`src/rtl/uivtc_pkg.sv`:
```
// rtl/uivtc_pkg.sv - shared state encoding, counter width and timing presets for the video timing controller
package uivtc_pkg;

  typedef enum logic [1:0] {
    ST_IDLE  = 2'd0,
    ST_RUN   = 2'd1,
    ST_DRAIN = 2'd2
  } vtc_state_e;

  localparam int VTC_CNT_W     = 12;
  localparam int VTC_MAX_TOTAL = 1 << VTC_CNT_W;

  typedef struct packed {
    int h_active;
    int h_fp;
    int h_sync;
    int h_bp;
    int v_active;
    int v_fp;
    int v_sync;
    int v_bp;
  } vtc_timing_t;

  localparam vtc_timing_t VTC_1080P = '{1920, 88, 44, 148, 1080, 4, 5, 36};
  localparam vtc_timing_t VTC_720P  = '{1280, 110, 40, 220, 720, 5, 5, 20};

  function automatic int vtc_total(input int active, input int fp, input int sync, input int bp);
    return active + fp + sync + bp;
  endfunction

endpackage

```
`src/rtl/uivtc_axis_cnt.sv`:
```
// rtl/uivtc_axis_cnt.sv - wrap counter with enable, synchronous clear and terminal-value wrap flag
module uivtc_axis_cnt
  import uivtc_pkg::*;
#(
  parameter int W = VTC_CNT_W
)(
  input  logic         clk,
  input  logic         rst_n,
  input  logic         en,
  input  logic         clr,
  input  logic [W-1:0] term,
  output logic [W-1:0] cnt,
  output logic         wrap
);

  assign wrap = en && (cnt == term);

  always_ff @(posedge clk or negedge rst_n) begin
    if (!rst_n) begin
      cnt <= '0;
    end else if (clr || wrap) begin
      cnt <= '0;
    end else if (en) begin
      cnt <= cnt + 1'b1;
    end
  end

endmodule

```
`src/rtl/uivtc_gen.sv`:
```
// rtl/uivtc_gen.sv - programmable VS/HS/DE raster generator with frame-aligned run/stop control
// Optional x/y position outputs are built only when VTC_POS_OUT_EN is defined.
module uivtc_gen
  import uivtc_pkg::*;
#(
  parameter int H_ACTIVE = VTC_1080P.h_active,
  parameter int H_FP     = VTC_1080P.h_fp,
  parameter int H_SYNC   = VTC_1080P.h_sync,
  parameter int H_BP     = VTC_1080P.h_bp,
  parameter int V_ACTIVE = VTC_1080P.v_active,
  parameter int V_FP     = VTC_1080P.v_fp,
  parameter int V_SYNC   = VTC_1080P.v_sync,
  parameter int V_BP     = VTC_1080P.v_bp,
  parameter bit HS_POL   = 1'b1,
  parameter bit VS_POL   = 1'b1
)(
  input  logic I_vtc_clk,
  input  logic I_vtc_rstn,
  input  logic I_vtc_en,
  output logic O_vtc_vs,
  output logic O_vtc_hs,
  output logic O_vtc_de,
  output logic O_vtc_sof,
  output logic O_vtc_busy
`ifdef VTC_POS_OUT_EN
  ,
  output logic [VTC_CNT_W-1:0] O_vtc_x,
  output logic [VTC_CNT_W-1:0] O_vtc_y
`endif
);

  localparam int H_TOTAL  = vtc_total(H_ACTIVE, H_FP, H_SYNC, H_BP);
  localparam int V_TOTAL  = vtc_total(V_ACTIVE, V_FP, V_SYNC, V_BP);
  localparam int HS_BEG   = H_ACTIVE + H_FP;
  localparam int HS_END   = HS_BEG + H_SYNC;
  localparam int VS_BEG   = V_ACTIVE + V_FP;
  localparam int VS_END   = VS_BEG + V_SYNC;
  localparam logic [VTC_CNT_W-1:0] H_TERM = VTC_CNT_W'(H_TOTAL - 1);
  localparam logic [VTC_CNT_W-1:0] V_TERM = VTC_CNT_W'(V_TOTAL - 1);

  generate
    if (H_TOTAL > VTC_MAX_TOTAL || V_TOTAL > VTC_MAX_TOTAL) begin : g_bad_total
      $error("uivtc_gen: H_TOTAL/V_TOTAL exceed the 12-bit counter range");
    end
  endgenerate

  vtc_state_e state, state_nxt;
  logic [VTC_CNT_W-1:0] h_cnt, v_cnt;
  logic h_wrap, v_wrap;
  logic running;
  logic h_act, v_act, h_sync_win, v_sync_win;

  assign running = (state != ST_IDLE);

  uivtc_axis_cnt #(.W(VTC_CNT_W)) u_h_cnt (
    .clk   (I_vtc_clk),
    .rst_n (I_vtc_rstn),
    .en    (running),
    .clr   (!running),
    .term  (H_TERM),
    .cnt   (h_cnt),
    .wrap  (h_wrap)
  );

  uivtc_axis_cnt #(.W(VTC_CNT_W)) u_v_cnt (
    .clk   (I_vtc_clk),
    .rst_n (I_vtc_rstn),
    .en    (h_wrap),
    .clr   (!running),
    .term  (V_TERM),
    .cnt   (v_cnt),
    .wrap  (v_wrap)
  );

  always_ff @(posedge I_vtc_clk or negedge I_vtc_rstn) begin
    if (!I_vtc_rstn) begin
      state <= ST_IDLE;
    end else begin
      state <= state_nxt;
    end
  end

  // v_wrap marks the last clock of the frame; only there may DRAIN fall back to IDLE.
  always_comb begin
    state_nxt = state;
    unique case (state)
      ST_IDLE:  if (I_vtc_en) state_nxt = ST_RUN;
      ST_RUN:   if (!I_vtc_en) state_nxt = ST_DRAIN;
      ST_DRAIN: begin
        if (I_vtc_en)    state_nxt = ST_RUN;
        else if (v_wrap) state_nxt = ST_IDLE;
      end
      default:  state_nxt = ST_IDLE;
    endcase
  end

  assign h_act      = int'(h_cnt) < H_ACTIVE;
  assign v_act      = int'(v_cnt) < V_ACTIVE;
  assign h_sync_win = (int'(h_cnt) >= HS_BEG) && (int'(h_cnt) < HS_END);
  assign v_sync_win = (int'(v_cnt) >= VS_BEG) && (int'(v_cnt) < VS_END);

  always_ff @(posedge I_vtc_clk or negedge I_vtc_rstn) begin
    if (!I_vtc_rstn) begin
      O_vtc_de   <= 1'b0;
      O_vtc_sof  <= 1'b0;
      O_vtc_busy <= 1'b0;
      O_vtc_hs   <= ~HS_POL;
      O_vtc_vs   <= ~VS_POL;
    end else begin
      O_vtc_de   <= running && h_act && v_act;
      O_vtc_sof  <= running && (h_cnt == '0) && (v_cnt == '0);
      O_vtc_busy <= running;
      O_vtc_hs   <= (running && h_sync_win) ? HS_POL : ~HS_POL;
      O_vtc_vs   <= (running && v_sync_win) ? VS_POL : ~VS_POL;
    end
  end

`ifdef VTC_POS_OUT_EN
  always_ff @(posedge I_vtc_clk or negedge I_vtc_rstn) begin
    if (!I_vtc_rstn) begin
      O_vtc_x <= '0;
      O_vtc_y <= '0;
    end else if (running && h_act && v_act) begin
      O_vtc_x <= h_cnt;
      O_vtc_y <= v_cnt;
    end else begin
      O_vtc_x <= '0;
      O_vtc_y <= '0;
    end
  end
`endif

endmodule

```
`config.mk`:
```
export PLATFORM = asap7
export DESIGN_NAME = uivtc_gen
export DESIGN_NICKNAME = d
export VERILOG_FILES = /design/src/rtl/uivtc_pkg.sv /design/src/rtl/uivtc_axis_cnt.sv /design/src/rtl/uivtc_gen.sv
export SDC_FILE = /design/constraint.sdc
export NUM_CORES = 1
export LEC_CHECK = 0
export ABC_AREA = 1
export CORE_ASPECT_RATIO = 1.75
export CORE_MARGIN = 1
export CORE_UTILIZATION = 55
export CORNER = WC
export DETAILED_ROUTE_END_ITERATION = 12
export DONT_BUFFER_PORTS = 1
export PLACE_DENSITY = 0.75
export SKIP_LAST_GASP = 1
export SLEW_MARGIN = 20
export SYNTH_ARGS = -nofsm -noshare
export SYNTH_HDL_FRONTEND = slang
export SYNTH_SLANG_ARGS = --single-unit
```
`constraint.sdc`:
```
# times in ps, capacitances in fF
create_clock -name I_vtc_clk -period 400 [get_ports I_vtc_clk]
set_input_delay 80 -clock I_vtc_clk [delete_from_list [all_inputs] [get_ports I_vtc_clk]]
set_output_delay 80 -clock I_vtc_clk [all_outputs]
set_load 5 [all_outputs]
```
==> key figures, run 1 <==
Run status
  • Status: completed

Hold path
  • Hold Path Class: input port to flip-flop
  • Hold path endpoint: state[1]
  • Worst hold path startpoint: I_vtc_en
  • Hold depth: 3

Setup path
  • Worst path required time: 448 ps
  • Reg2Reg Setup Slack: 7 ps
  • Worst-path cell chain: INVx3 -> NOR2x1 -> NAND2x2 -> NOR2x1 -> AOI21x1 -> NOR2x1 -> NAND2x1 -> INVx1 -> NOR2x2
  • R2R Path Start: u_h_cnt.cnt[3]
  • Setup Crit Path Kind: flip-flop to flip-flop
  • Slowest stage delay, CP: 113 ps
  • Reg2reg end: u_v_cnt.cnt[2]
  • Worst Setup End Kind: flip-flop
  • CP max stage cell: DFFASRHQNx1
  • WP data arrival: around 440 ps
  • Worst path most repeated cell: NOR2x1
  • Reg2Reg Depth: 9
  • Startpoint types: flip-flop
  • Cell family with most CP delay: simple AND/OR/NAND/NOR gates
  • Bufs and invs on worst path: 2
  • CP max FO: 5

Floorplanning
  • Starting Density: 0.570
  • Die W: ~7.6 microns
  • IO Pins: 8
  • Placeable Area: between 50 and 60 sq um
  • Die area: ~90 sq um
  • Die Height: about 12 microns
  • # rows: 35

Routing
  • Initial drt markers: 33
  • Initial DRT Pass Iterations: 3
  • Routed wl M3: ~350 microns
  • DRT M2 WL: 155 microns
  • Length of routed M4 wiring: around 21 microns
  • Remaining antenna violation count: 0
  • Vias: between 2000 and 2500
  • Vias/cell: ~5.5
  • Wire per inst: around 1.4 microns
  • DRC: 0
  • Overall routed net length: roughly 540 microns

CTS
  • CTS Buf Count: 5
  • Number of clock sinks: 31
  • Worst-skew pair later-pin latency: ~74 ps
  • CTS root buf: BUFx2
  • CTS tree: built
  • CTS Buffer Depth: 2
  • Clk slew on worst S/H paths: 45 ps
  • H-tree depth: 2

STA
  • Final hold viol count: 0
  • Fin crit share: 0.982
  • Measured slew at the worst slew-check pin: 205 ps
  • Slew Viols, Final: 0
  • Final setup violation count: 0
  • Clk_skew: roughly 7.0 ps
  • RSZ-0062 raised after global routing: yes
  • Worst slew margin: 0.361
  • Post-layout min period: just under 400 ps
  • Peak Freq: approximately 2500 MHz

Logic synthesis
  • Sequential cell area fraction in the yosys report: 0.396
  • Area share of the largest cell type after synthesis: 0.396
  • Synth cell types: 25
  • Area of the mapped netlist: between 20 and 30 sq um
  • Synth Warn #: 1
  • Cells after Synth: 229
  • Synth Area per Inst: between 0.1 and 0.15 sq um
  • Synth Register Bits: 31
  • Ranking of synthesized cells by area: DFFASRHQNx1 (40%), NAND2x1 (9.4%), NOR2x1 (9.1%)
  • Synth area leader: DFFASRHQNx1

Final layout
  • Design area: between 30 and 40 sq um
  • Final core occ: 0.696
  • Layout area overhead: 22.2%
  • Layout cell share with drive strength beyond 1: 0.262
  • Most frequent cells in the layout: BUFx2 (43), INVx1 (36), NAND2x1 (32)
  • Leading cell type in the layout, fill and taps excluded: BUFx2
  • Nets: between 300 and 400
  • FF/Latch Area: approximately 12 sq um
  • # diodes: 0
  • Filler cells: a little over 300
  • Area of the multi-input gates: approximately 15 sq um

Placement
  • RD Place Congestion: between 0.5 and 0.6
  • Post-DP Area: around 35 sq um
  • I/O Buffers: 0
  • DP Wirelength: approximately 440 microns

Power and ir drop
  • Worst vdd ir: ~2500 uV
  • Leakage Power: between 0.3 and 0.4 uW
  • PwrDens: around 4000 mW/mm^2

Run
  • Max-cap violation count: 0

Global routing
  • First-pass GRT wire length: 868 microns
  • GR Util M2: 0.122
  • Vias in the first global route: ~2000
  • Largest net degree at the start of global routing: 32
  • Most Crowded Layer GR: M3
  • GRT Util Overall: 0.0775
  • Grt M3 use: 0.207
  • M4 GRT Util: 0.0134
  • Grt ovf: 0
logic make-up after synthesis:
| logic type | after synthesis | synth area share |
|---|---|---|
| simple gates | 113 | 0.376 |
| buf+inv | 46 | 0.0846 |
| compound gates | 37 | 0.137 |
| flops | 31 | 0.396 |
| xor+xnor | 1 | 0.00541 |
| other cells | 1 | 0.00147 |
worst register-to-register path, delay by kind of cell (launching register included):
family	cells	stage delay, ps
AOI/OAI and AO/OA	1	39
buffers and inverters	2	45
DFF	1	113
and+or+nand+nor	6	170
Yosys cell counts, drive strengths merged:
master,instances
BUF,5
AND2,13
OR3,5
AND3,13
OAI21,13
AOI21,12
AND4,1
NOR3,5
TIEHI,1
INV,41
AO21,7
AND5,2
OA21,4
NAND3,4
XOR2,1
DFFASRHQN,31
OA211,1
NOR2,35
NAND2,35
area by class of cell:
| type | count | area share |
|---|---|---|
| inverter | 41 | 0.0523 |
| tie | 31 | 0.0374 |
| multi-input combinational | 151 | 0.424 |
| tap | 70 | 0.0563 |
| timing repair buffer | 41 | 0.0853 |
| clock buffer | 7 | 0.0205 |
| sequential | 31 | 0.324 |
flip-flops by register name, indices dropped and copies added, names as in the netlist:
name,flops
state,2
u_v_cnt.cnt,12
O_vtc_de,1
O_vtc_busy,1
u_h_cnt.cnt,12
O_vtc_vs,1
O_vtc_sof,1
O_vtc_hs,1
routing by layer:
metal	share of wire	up-vias
M2	0.29	1150
M7	0	-
M4	0.039	8
M5	0.020	0
M3	0.65	55
M6	0	0
M1	-	826
per-stage QoR:
stage,total power [uW],worst slack [ps],hold WS (ps),std cells,TNS [ps]
5_1_grt,150,-6.74,2.07,372,-27.2
2_1_floorplan,88.5,12.8,51.8,259,0
3_5_place_dp,95.8,10.2,52.5,355,0
6_report,145,7.30,6.91,372,0
3_3_place_gp,95.4,16.4,52.5,355,0
4_1_cts,145,4.06,4.42,364,0
worst max-delay path by stage:
stage / start / to / slack, ps / cells after the start
final: u_h_cnt.cnt[3] / u_v_cnt.cnt[2] / 7 / 9
after global routing: u_h_cnt.cnt[3] / u_h_cnt.cnt[9] / -7 / 8
after CTS: u_h_cnt.cnt[1] / u_h_cnt.cnt[8] / 4 / 7
after detailed placement: u_h_cnt.cnt[1] / u_v_cnt.cnt[11] / 10 / 7
after global placement: u_h_cnt.cnt[1] / u_v_cnt.cnt[11] / 16 / 7
after floorplan: u_h_cnt.cnt[6] / u_h_cnt.cnt[4] / 13 / 8
power breakdown:
part	leakage (uW)	internal, uW	total, uW	switching, uW
logic	0.303	16.4	41.3	24.6
registers	0.0608	51.4	55.8	4.33
clock network	0.0123	24.7	47.7	23.0
what timing repair did:
item	4_1_cts	5_1_grt
gates resized for setup	0	1
setup buffers	0	8
hold buffers	2	0
hold endpoints to repair	32	0
setup endpoints to repair	0	11
No activity file was read; power rests on OpenSTA's default activity.
==> inputs of run 2 (changes only) <==
--- a/config.mk
+++ b/config.mk
@@ -7,11 +7,14 @@
 export LEC_CHECK = 0
 export ABC_AREA = 1
+export CELL_PAD_IN_SITES_DETAIL_PLACEMENT = 0
+export CELL_PAD_IN_SITES_GLOBAL_PLACEMENT = 1
 export CORE_ASPECT_RATIO = 1.75
 export CORE_MARGIN = 1
-export CORE_UTILIZATION = 55
+export CORE_UTILIZATION = 46
 export CORNER = WC
+export CTS_CLUSTER_DIAMETER = 10
 export DETAILED_ROUTE_END_ITERATION = 12
 export DONT_BUFFER_PORTS = 1
-export PLACE_DENSITY = 0.75
+export PLACE_DENSITY = 0.77
 export SKIP_LAST_GASP = 1
 export SLEW_MARGIN = 20
==> constraint.sdc (replaced) <==
# times in ps, capacitances in fF
create_clock -name I_vtc_clk -period 400 [get_ports I_vtc_clk]
set_input_delay 20 -clock I_vtc_clk [delete_from_list [all_inputs] [get_ports I_vtc_clk]]
set_output_delay 20 -clock I_vtc_clk [all_outputs]
set_load 5 [all_outputs]
==> key figures, run 2 (same netlist as run 1, synthesis figures left out) <==
Run status
  • Status: completed

STA
  • Slew Viols, Final: 0 (unchanged)
  • Peak Freq: 2570 MHz (+0.96%)
  • RSZ-0062 raised after global routing: yes
  • Fin crit share: 0.972 (-0.00932)
  • Final hold viol count: 0 (unchanged)
  • Setup TNS: 0 ps (unchanged)
  • Measured slew at the worst slew-check pin: 216 ps (+11.8 ps)
  • Hold_ws: 0.497 ps (-6.42 ps)
  • Clk_skew: 7.42 ps (+0.377 ps)
  • Worst slew margin: 0.324 (-0.0368)
  • Post-layout min period: 389 ps (-3.73 ps)
  • Final setup violation count: 0 (unchanged)

CTS
  • CTS root buf: BUFx2
  • Worst-skew pair later-pin latency: 75 ps (+2 ps)
  • CTS tree: built
  • H-tree depth: 2 (unchanged)
  • CTS Buffer Depth: 2 (unchanged)
  • CTS Buf Count: 5 (unchanged)
  • Number of clock sinks: 31 (unchanged)
  • Clk slew on worst S/H paths: 45 ps (about the same)

Setup path
  • Worst-path cell chain: INVx3 -> NOR2x1 -> NAND2x2 -> NOR2x1 -> AOI21x1 -> NOR2x1 -> NAND2x1 -> INVx1 -> NOR2x2
  • Startpoint types: flip-flop
  • Cell family with most CP delay: simple AND/OR/NAND/NOR gates
  • WP data arrival: 435 ps (-5 ps)
  • Worst path required time: 446 ps (about the same)
  • Worst Setup End Kind: flip-flop
  • Slowest stage delay, CP: 113 ps (about the same)
  • CP max FO: 4 (-1)
  • Bufs and invs on worst path: 2 (unchanged)
  • Setup Crit Path Kind: flip-flop to flip-flop
  • CP max stage cell: DFFASRHQNx1
  • Worst path most repeated cell: NOR2x1

Final layout
  • Most frequent cells in the layout: BUFx2 (48), INVx1 (34), NAND2x1 (32)
  • # diodes: 0 (unchanged)
  • Leading cell type in the layout, fill and taps excluded: BUFx2
  • Layout area overhead: 24.0%
  • Area of the multi-input gates: 15.4 sq um (+0.38%)
  • Layout cell share with drive strength beyond 1: 0.283 (+0.0218)
  • Filler cells: 383 (+26%)
  • FF/Latch Area: 11.8 sq um (unchanged)
  • Post-Layout Cell Count: 385 (+3.5%)
  • Top flop regs: u_h_cnt.cnt (12), u_v_cnt.cnt (12), state (2)
  • Nets: 311 (+2.0%)

Global routing
  • Vias in the first global route: 1997 (+0.35%)
  • First-pass GRT wire length: 898 microns (+3.5%)
  • Largest net degree at the start of global routing: 32 (unchanged)
  • GRT Util Overall: 0.0703 (-0.00721)
  • Grt ovf: 0 (unchanged)

Floorplanning
  • # rows: 39 (+11%)
  • Placeable Area: 63.1 sq um (+21%)
  • Starting Density: 0.470 (-0.0999)
  • Die area: 102 sq um (+15%)
  • Die Height: 12.6 microns (+7.8%)
  • Die W: 8.07 microns (+6.9%)
  • IO Pins: 8 (unchanged)

Routing
  • Wire per inst: 1.40 microns (-3.2%)
  • Overall routed net length: 538 microns (+0.19%)
  • DRC: 0 (unchanged)
  • Remaining antenna violation count: 0 (unchanged)
  • Initial drt markers: 6 (-82%)
  • Vias: 1988 (-2.5%)
  • DRT M2 WL: 175 microns (+13%)
  • Initial DRT Pass Iterations: 2 (-1)
  • Routed wl M3: 334 microns (-4.0%)
  • Length of routed M4 wiring: 18 microns (-14%)
  • Vias/cell: 5.16 (-5.8%)

Hold path
  • Hold Path Class: input port to asynchronous set/reset pin

Run
  • Max-cap violation count: 0 (unchanged)

Power and ir drop
  • Worst vdd ir: 829 uV (-67%)
  • PwrDens: 3590 mW/mm^2 (-10%)
  • Leakage Power: 0.383 uW (+1.9%)
  • Final Power: 132 uW (-8.8%)

Placement
  • I/O Buffers: 0 (unchanged)
  • DP Wirelength: 428 microns (-1.9%)
  • RD Place Congestion: 0.512 (-2.5%)
  • Cells after DPL: 367 (+3.4%)
-- run 2: cell types whose count changed in the layout (fill, tap and decap cells not counted), sizes merged --
cell  before  now
BUF       48   53
-- run 2: metal layers --
metal / part of all wire / GRT usage
M7: 0 / 0
M6: 0 / 0
M5: 0.020 / 0.0242
M4: 0.033 / 0.0157
M3: 0.62 / 0.174
M2: 0.33 / 0.122
-- run 2: repair_timing --
item | 4_1_cts | 5_1_grt
hold buffers | 6 | 0
hold endpoints to repair | 33 | 0
endpoints found under the setup margin | 7 | 15
pin swaps | 3 | 3
gates resized for setup | 1 | 7
setup buffers | 5 | 1
-- run 2: path summary, 6_finish.rpt --
check | start | endpoint | slack, ps | cells past startpoint
hold reg to reg | u_h_cnt.cnt[10] | u_h_cnt.cnt[10] | 106 | 2
setup / recovery | u_h_cnt.cnt[3] | u_v_cnt.cnt[2] | 11 | 9
max in group asynchronous | I_vtc_rstn | u_h_cnt.cnt[1] | 343 | 2
min in group I_vtc_clk | I_vtc_en | state[1] | 16 | 6
hold / removal | I_vtc_rstn | state[0] | 0.5 | 2
setup reg to reg | u_h_cnt.cnt[3] | u_v_cnt.cnt[2] | 11 | 9
-- run 2: final cells by class --
class	instances	area share
Tap cell	78	0.0619
Multi-Input combinational cell	151	0.419
Sequential cell	31	0.320
Clock buffer	6	0.0119
Timing Repair Buffer	47	0.0983
Inverter	41	0.0523
Tie cell	31	0.0369
-- run 2: worst reg2reg max path, delay by kind of cell (launching register included) --
family                 cells  stage delay (ps)
DFF                        1              113
buffers and inverters      2               42
and+or+nand+nor            6              159
AOI/OAI and AO/OA          1               46
-- run 2: where the power goes --
part	internal (uW)	switching, uW
sequential	51.4	4.75
clock	11.9	22.5
combinational	17.0	24.1
-- run 2: through the flow --
stage | instance area (sq um) | setup WS (ps) | util
CTS | 36.6 | 0.423 | 0.579
global placement | 35.3 | 0.975 | 0.559
finish | 36.8 | 11.0 | 0.583
detailed placement | 35.3 | -2.52 | 0.559
global route | 36.8 | -9.51 | 0.583
floorplan | 31.0 | 12.8 | -
==> inputs of run 3 (changes only) <==
- ABC_AREA: 1 -> unset
- PLACE_DENSITY: 0.77 -> 0.75
==> key figures, run 3 <==
Setup path
  • Reg2Reg Setup Slack: -9 ps (-20 ps)
  • CP max FO: 5 (+1)
  • R2R Path Start: u_h_cnt.cnt[3]
  • Startpoint types: flip-flop
  • CP max stage cell: DFFASRHQNx1
  • Worst path required time: 447 ps (about the same)
  • Setup Crit Path Kind: flip-flop to flip-flop
  • Reg2reg end: u_h_cnt.cnt[10]
  • Worst Setup End Kind: flip-flop
  • Worst-path cell chain: OR5x1 -> OR3x1 -> OR4x1 -> NAND2x1 -> AND3x1
  • WP data arrival: 456 ps (+21 ps)
  • Slowest stage delay, CP: 115 ps (+2 ps)
  • Reg2Reg Depth: 5 (-4)

CTS
  • Worst-skew pair later-pin latency: 75 ps (about the same)
  • CTS Buf Count: 5 (unchanged)
  • Clk slew on worst S/H paths: 45 ps (about the same)
  • H-tree depth: 2 (unchanged)
  • CTS Buffer Depth: 2 (unchanged)
  • CTS tree: built
  • Number of clock sinks: 31 (unchanged)
  • CTS root buf: BUFx2

Routing
  • Overall routed net length: 448 microns (-17%)
  • Initial DRT Pass Iterations: 2 (unchanged)
  • DRC: 0 (unchanged)
  • Vias: 1743 (-12%)
  • Wire per inst: 1.44 microns (+2.8%)
  • Initial drt markers: 28 (+22)
  • Remaining antenna violation count: 0 (unchanged)
  • Vias/cell: 5.59 (+8.2%)

Logic synthesis
  • Synth area leader: DFFASRHQNx1
  • Ranking of synthesized cells by area: DFFASRHQNx1 (47%), OAI21x1 (6.1%), AND3x1 (4.9%)
  • Cell with the most instances after synthesis: DFFASRHQNx1
  • Asr flop ratio synth: 1.00 (unchanged)
  • Sequential cell area fraction in the yosys report: 0.475 (+0.0784)
  • Synth Area per Inst: 0.152 sq um (+17%)
  • Synth Register Bits: 31 (unchanged)
  • Synth cell types: 29 (+16%)
  • Synth cell count leaders: DFFASRHQNx1 (31), AND3x1 (14), OR3x1 (14)
  • Synth Warn #: 1 (unchanged)
  • Area of the mapped netlist: 24.8 sq um (-17%)
  • Area share of the largest cell type after synthesis: 0.475 (+0.0784)
  • Top FF cell, synth: DFFASRHQNx1
  • Cells after Synth: 163 (-29%)

Final layout
  • Leading cell type in the layout, fill and taps excluded: BUFx2
  • Layout cell share with drive strength beyond 1: 0.401 (+0.117)
  • # diodes: 0 (unchanged)
  • Layout area overhead: 28.5%
  • Post-Layout Cell Count: 312 (-19%)
  • Top flop regs: u_h_cnt.cnt (12), u_v_cnt.cnt (12), state (2)
  • Filler cells: 296 (-23%)
  • Design area: 31.8 sq um (-13%)
  • Nets: 245 (-21%)
  • Most frequent cells in the layout: BUFx2 (50), DFFASRHQNx1 (31), TIEHIx1 (31)

STA
  • Clk_skew: 7.23 ps (-0.187 ps)
  • Hold_ws: -0.596 ps (-1.09 ps)
  • Final setup violation count: 13 (+13)
  • Worst slew margin: 0.366 (+0.0422)
  • Final hold viol count: 3 (+3)
  • Measured slew at the worst slew-check pin: 203 ps (-13.5 ps)
  • RSZ-0062 raised after global routing: yes
  • Peak Freq: 2440 MHz (-5.0%)
  • Fin worst setup slack: -9.26 ps (-20.3 ps)
  • Post-layout min period: 409 ps (+20.3 ps)
  • Slew Viols, Final: 0 (unchanged)
  • Fin crit share: 1.02 (+0.0507)

Placement
  • DP Wirelength: 332 microns (-23%)
  • RD Place Congestion: 0.490 (-4.2%)
  • I/O Buffers: 0 (unchanged)
  • Cells after DPL: 289 (-21%)
  • Post-DP Area: 29.7 sq um (-16%)

Floorplanning
  • Starting Density: 0.476 (+0.00577)
  • Die W: 7.55 microns (-6.5%)
  • Die Height: 11.7 microns (-7.3%)
  • IO Pins: 8 (unchanged)
  • Placeable Area: 52.1 sq um (-18%)
  • # rows: 35 (-10%)
  • Die area: 88.3 sq um (-13%)

Global routing
  • First-pass GRT wire length: 756 microns (-16%)
  • Grt ovf: 0 (unchanged)
  • Largest net degree at the start of global routing: 32 (unchanged)
  • GRT Util Overall: 0.0659 (-0.00436)
  • Vias in the first global route: 1757 (-12%)

Power and ir drop
  • Final Power: 124 uW (-6.3%)
  • Worst vdd ir: 2380 uV (+190%)
  • PwrDens: 3890 mW/mm^2 (+8.3%)
  • Leakage Power: 0.339 uW (-11%)

Run status
  • Status: complete, but fails checks
  • Failing checks: hold timing, setup timing

Hold path
  • Hold Path Class: input port to asynchronous set/reset pin

Run
  • Max-cap violation count: 0 (unchanged)
[run 3: cell type report]
| cell class | instances | area [sq um] | share of cell area |
|---|---|---|---|
| clock buffer | 7 | 0.744 | 0.0234 |
| multi-input combinational | 106 | 11.3 | 0.354 |
| inverter | 14 | 0.671 | 0.0211 |
| sequential | 31 | 11.8 | 0.369 |
| tie | 31 | 1.36 | 0.0426 |
| timing repair buffer | 53 | 3.98 | 0.125 |
| tap | 70 | 2.04 | 0.0642 |
[run 3: timing repair]
item	in CTS	in global routing
setup endpoints to repair	9	19
hold buffers	6	0
setup buffers	7	2
hold endpoints to repair	33	0
cloned	0	1
pin swaps	8	4
resized for setup	1	4
[run 3: kinds of logic (layout without fill, tap and decap cells)]
| family | Yosys count | after routing | synth area share |
|---|---|---|---|
| buffers and inverters | 26 | 74 | 0.0742 |
| AND/OR/NAND/NOR | 74 | 75 | 0.299 |
| AO/OA/AOI/OAI | 26 | 26 | 0.118 |
| XOR/XNOR | 5 | 5 | 0.0324 |
| other | 1 | 31 | 0.00177 |
| flip-flops | 31 | 31 | 0.475 |
[run 3: routing by layer]
layer  GRT usage  wire length, microns  up-vias
M7             0                     0        -
M6             0                     0        0
M5        0.0223                     8        0
M4        0.0171                    24       10
M3         0.158                   268       58
M2         0.118                   146      985
M1             -                     -      690
[run 3: critical path, delay by kind of cell (launching register included)]
kind / cells / cell delay [ps]
AND/OR/NAND/NOR: 5 / 267
flip-flops: 1 / 115
[run 3: worst max-delay path by stage]
| stage | start | end | cells past startpoint |
|---|---|---|---|
| after floorplan | u_h_cnt.cnt[0] | u_h_cnt.cnt[10] | 6 |
| after global placement | u_h_cnt.cnt[4] | u_h_cnt.cnt[10] | 5 |
| after detailed placement | u_h_cnt.cnt[2] | u_h_cnt.cnt[10] | 5 |
| after CTS | u_h_cnt.cnt[3] | u_h_cnt.cnt[11] | 5 |
| after global routing | u_h_cnt.cnt[3] | u_h_cnt.cnt[10] | 5 |
| final | u_h_cnt.cnt[3] | u_h_cnt.cnt[10] | 5 |
[run 3: through the flow]
step | setup slack (ps) | util | setup TNS, ps
6_report | -9.26 | 0.611 | -54.3
5_1_grt | -18.9 | 0.611 | -207
4_1_cts | -12.8 | 0.605 | -49.3
3_5_place_dp | -11.5 | 0.571 | -20.2
3_3_place_gp | -2.59 | 0.571 | -2.70
2_1_floorplan | -39.3 | - | -196
[run 3: power by group]
part	internal [uW]	total [uW]	switching, uW
registers	47.1	49.3	2.18
clock network	24.7	47.3	22.7
logic	12.3	27.0	14.4
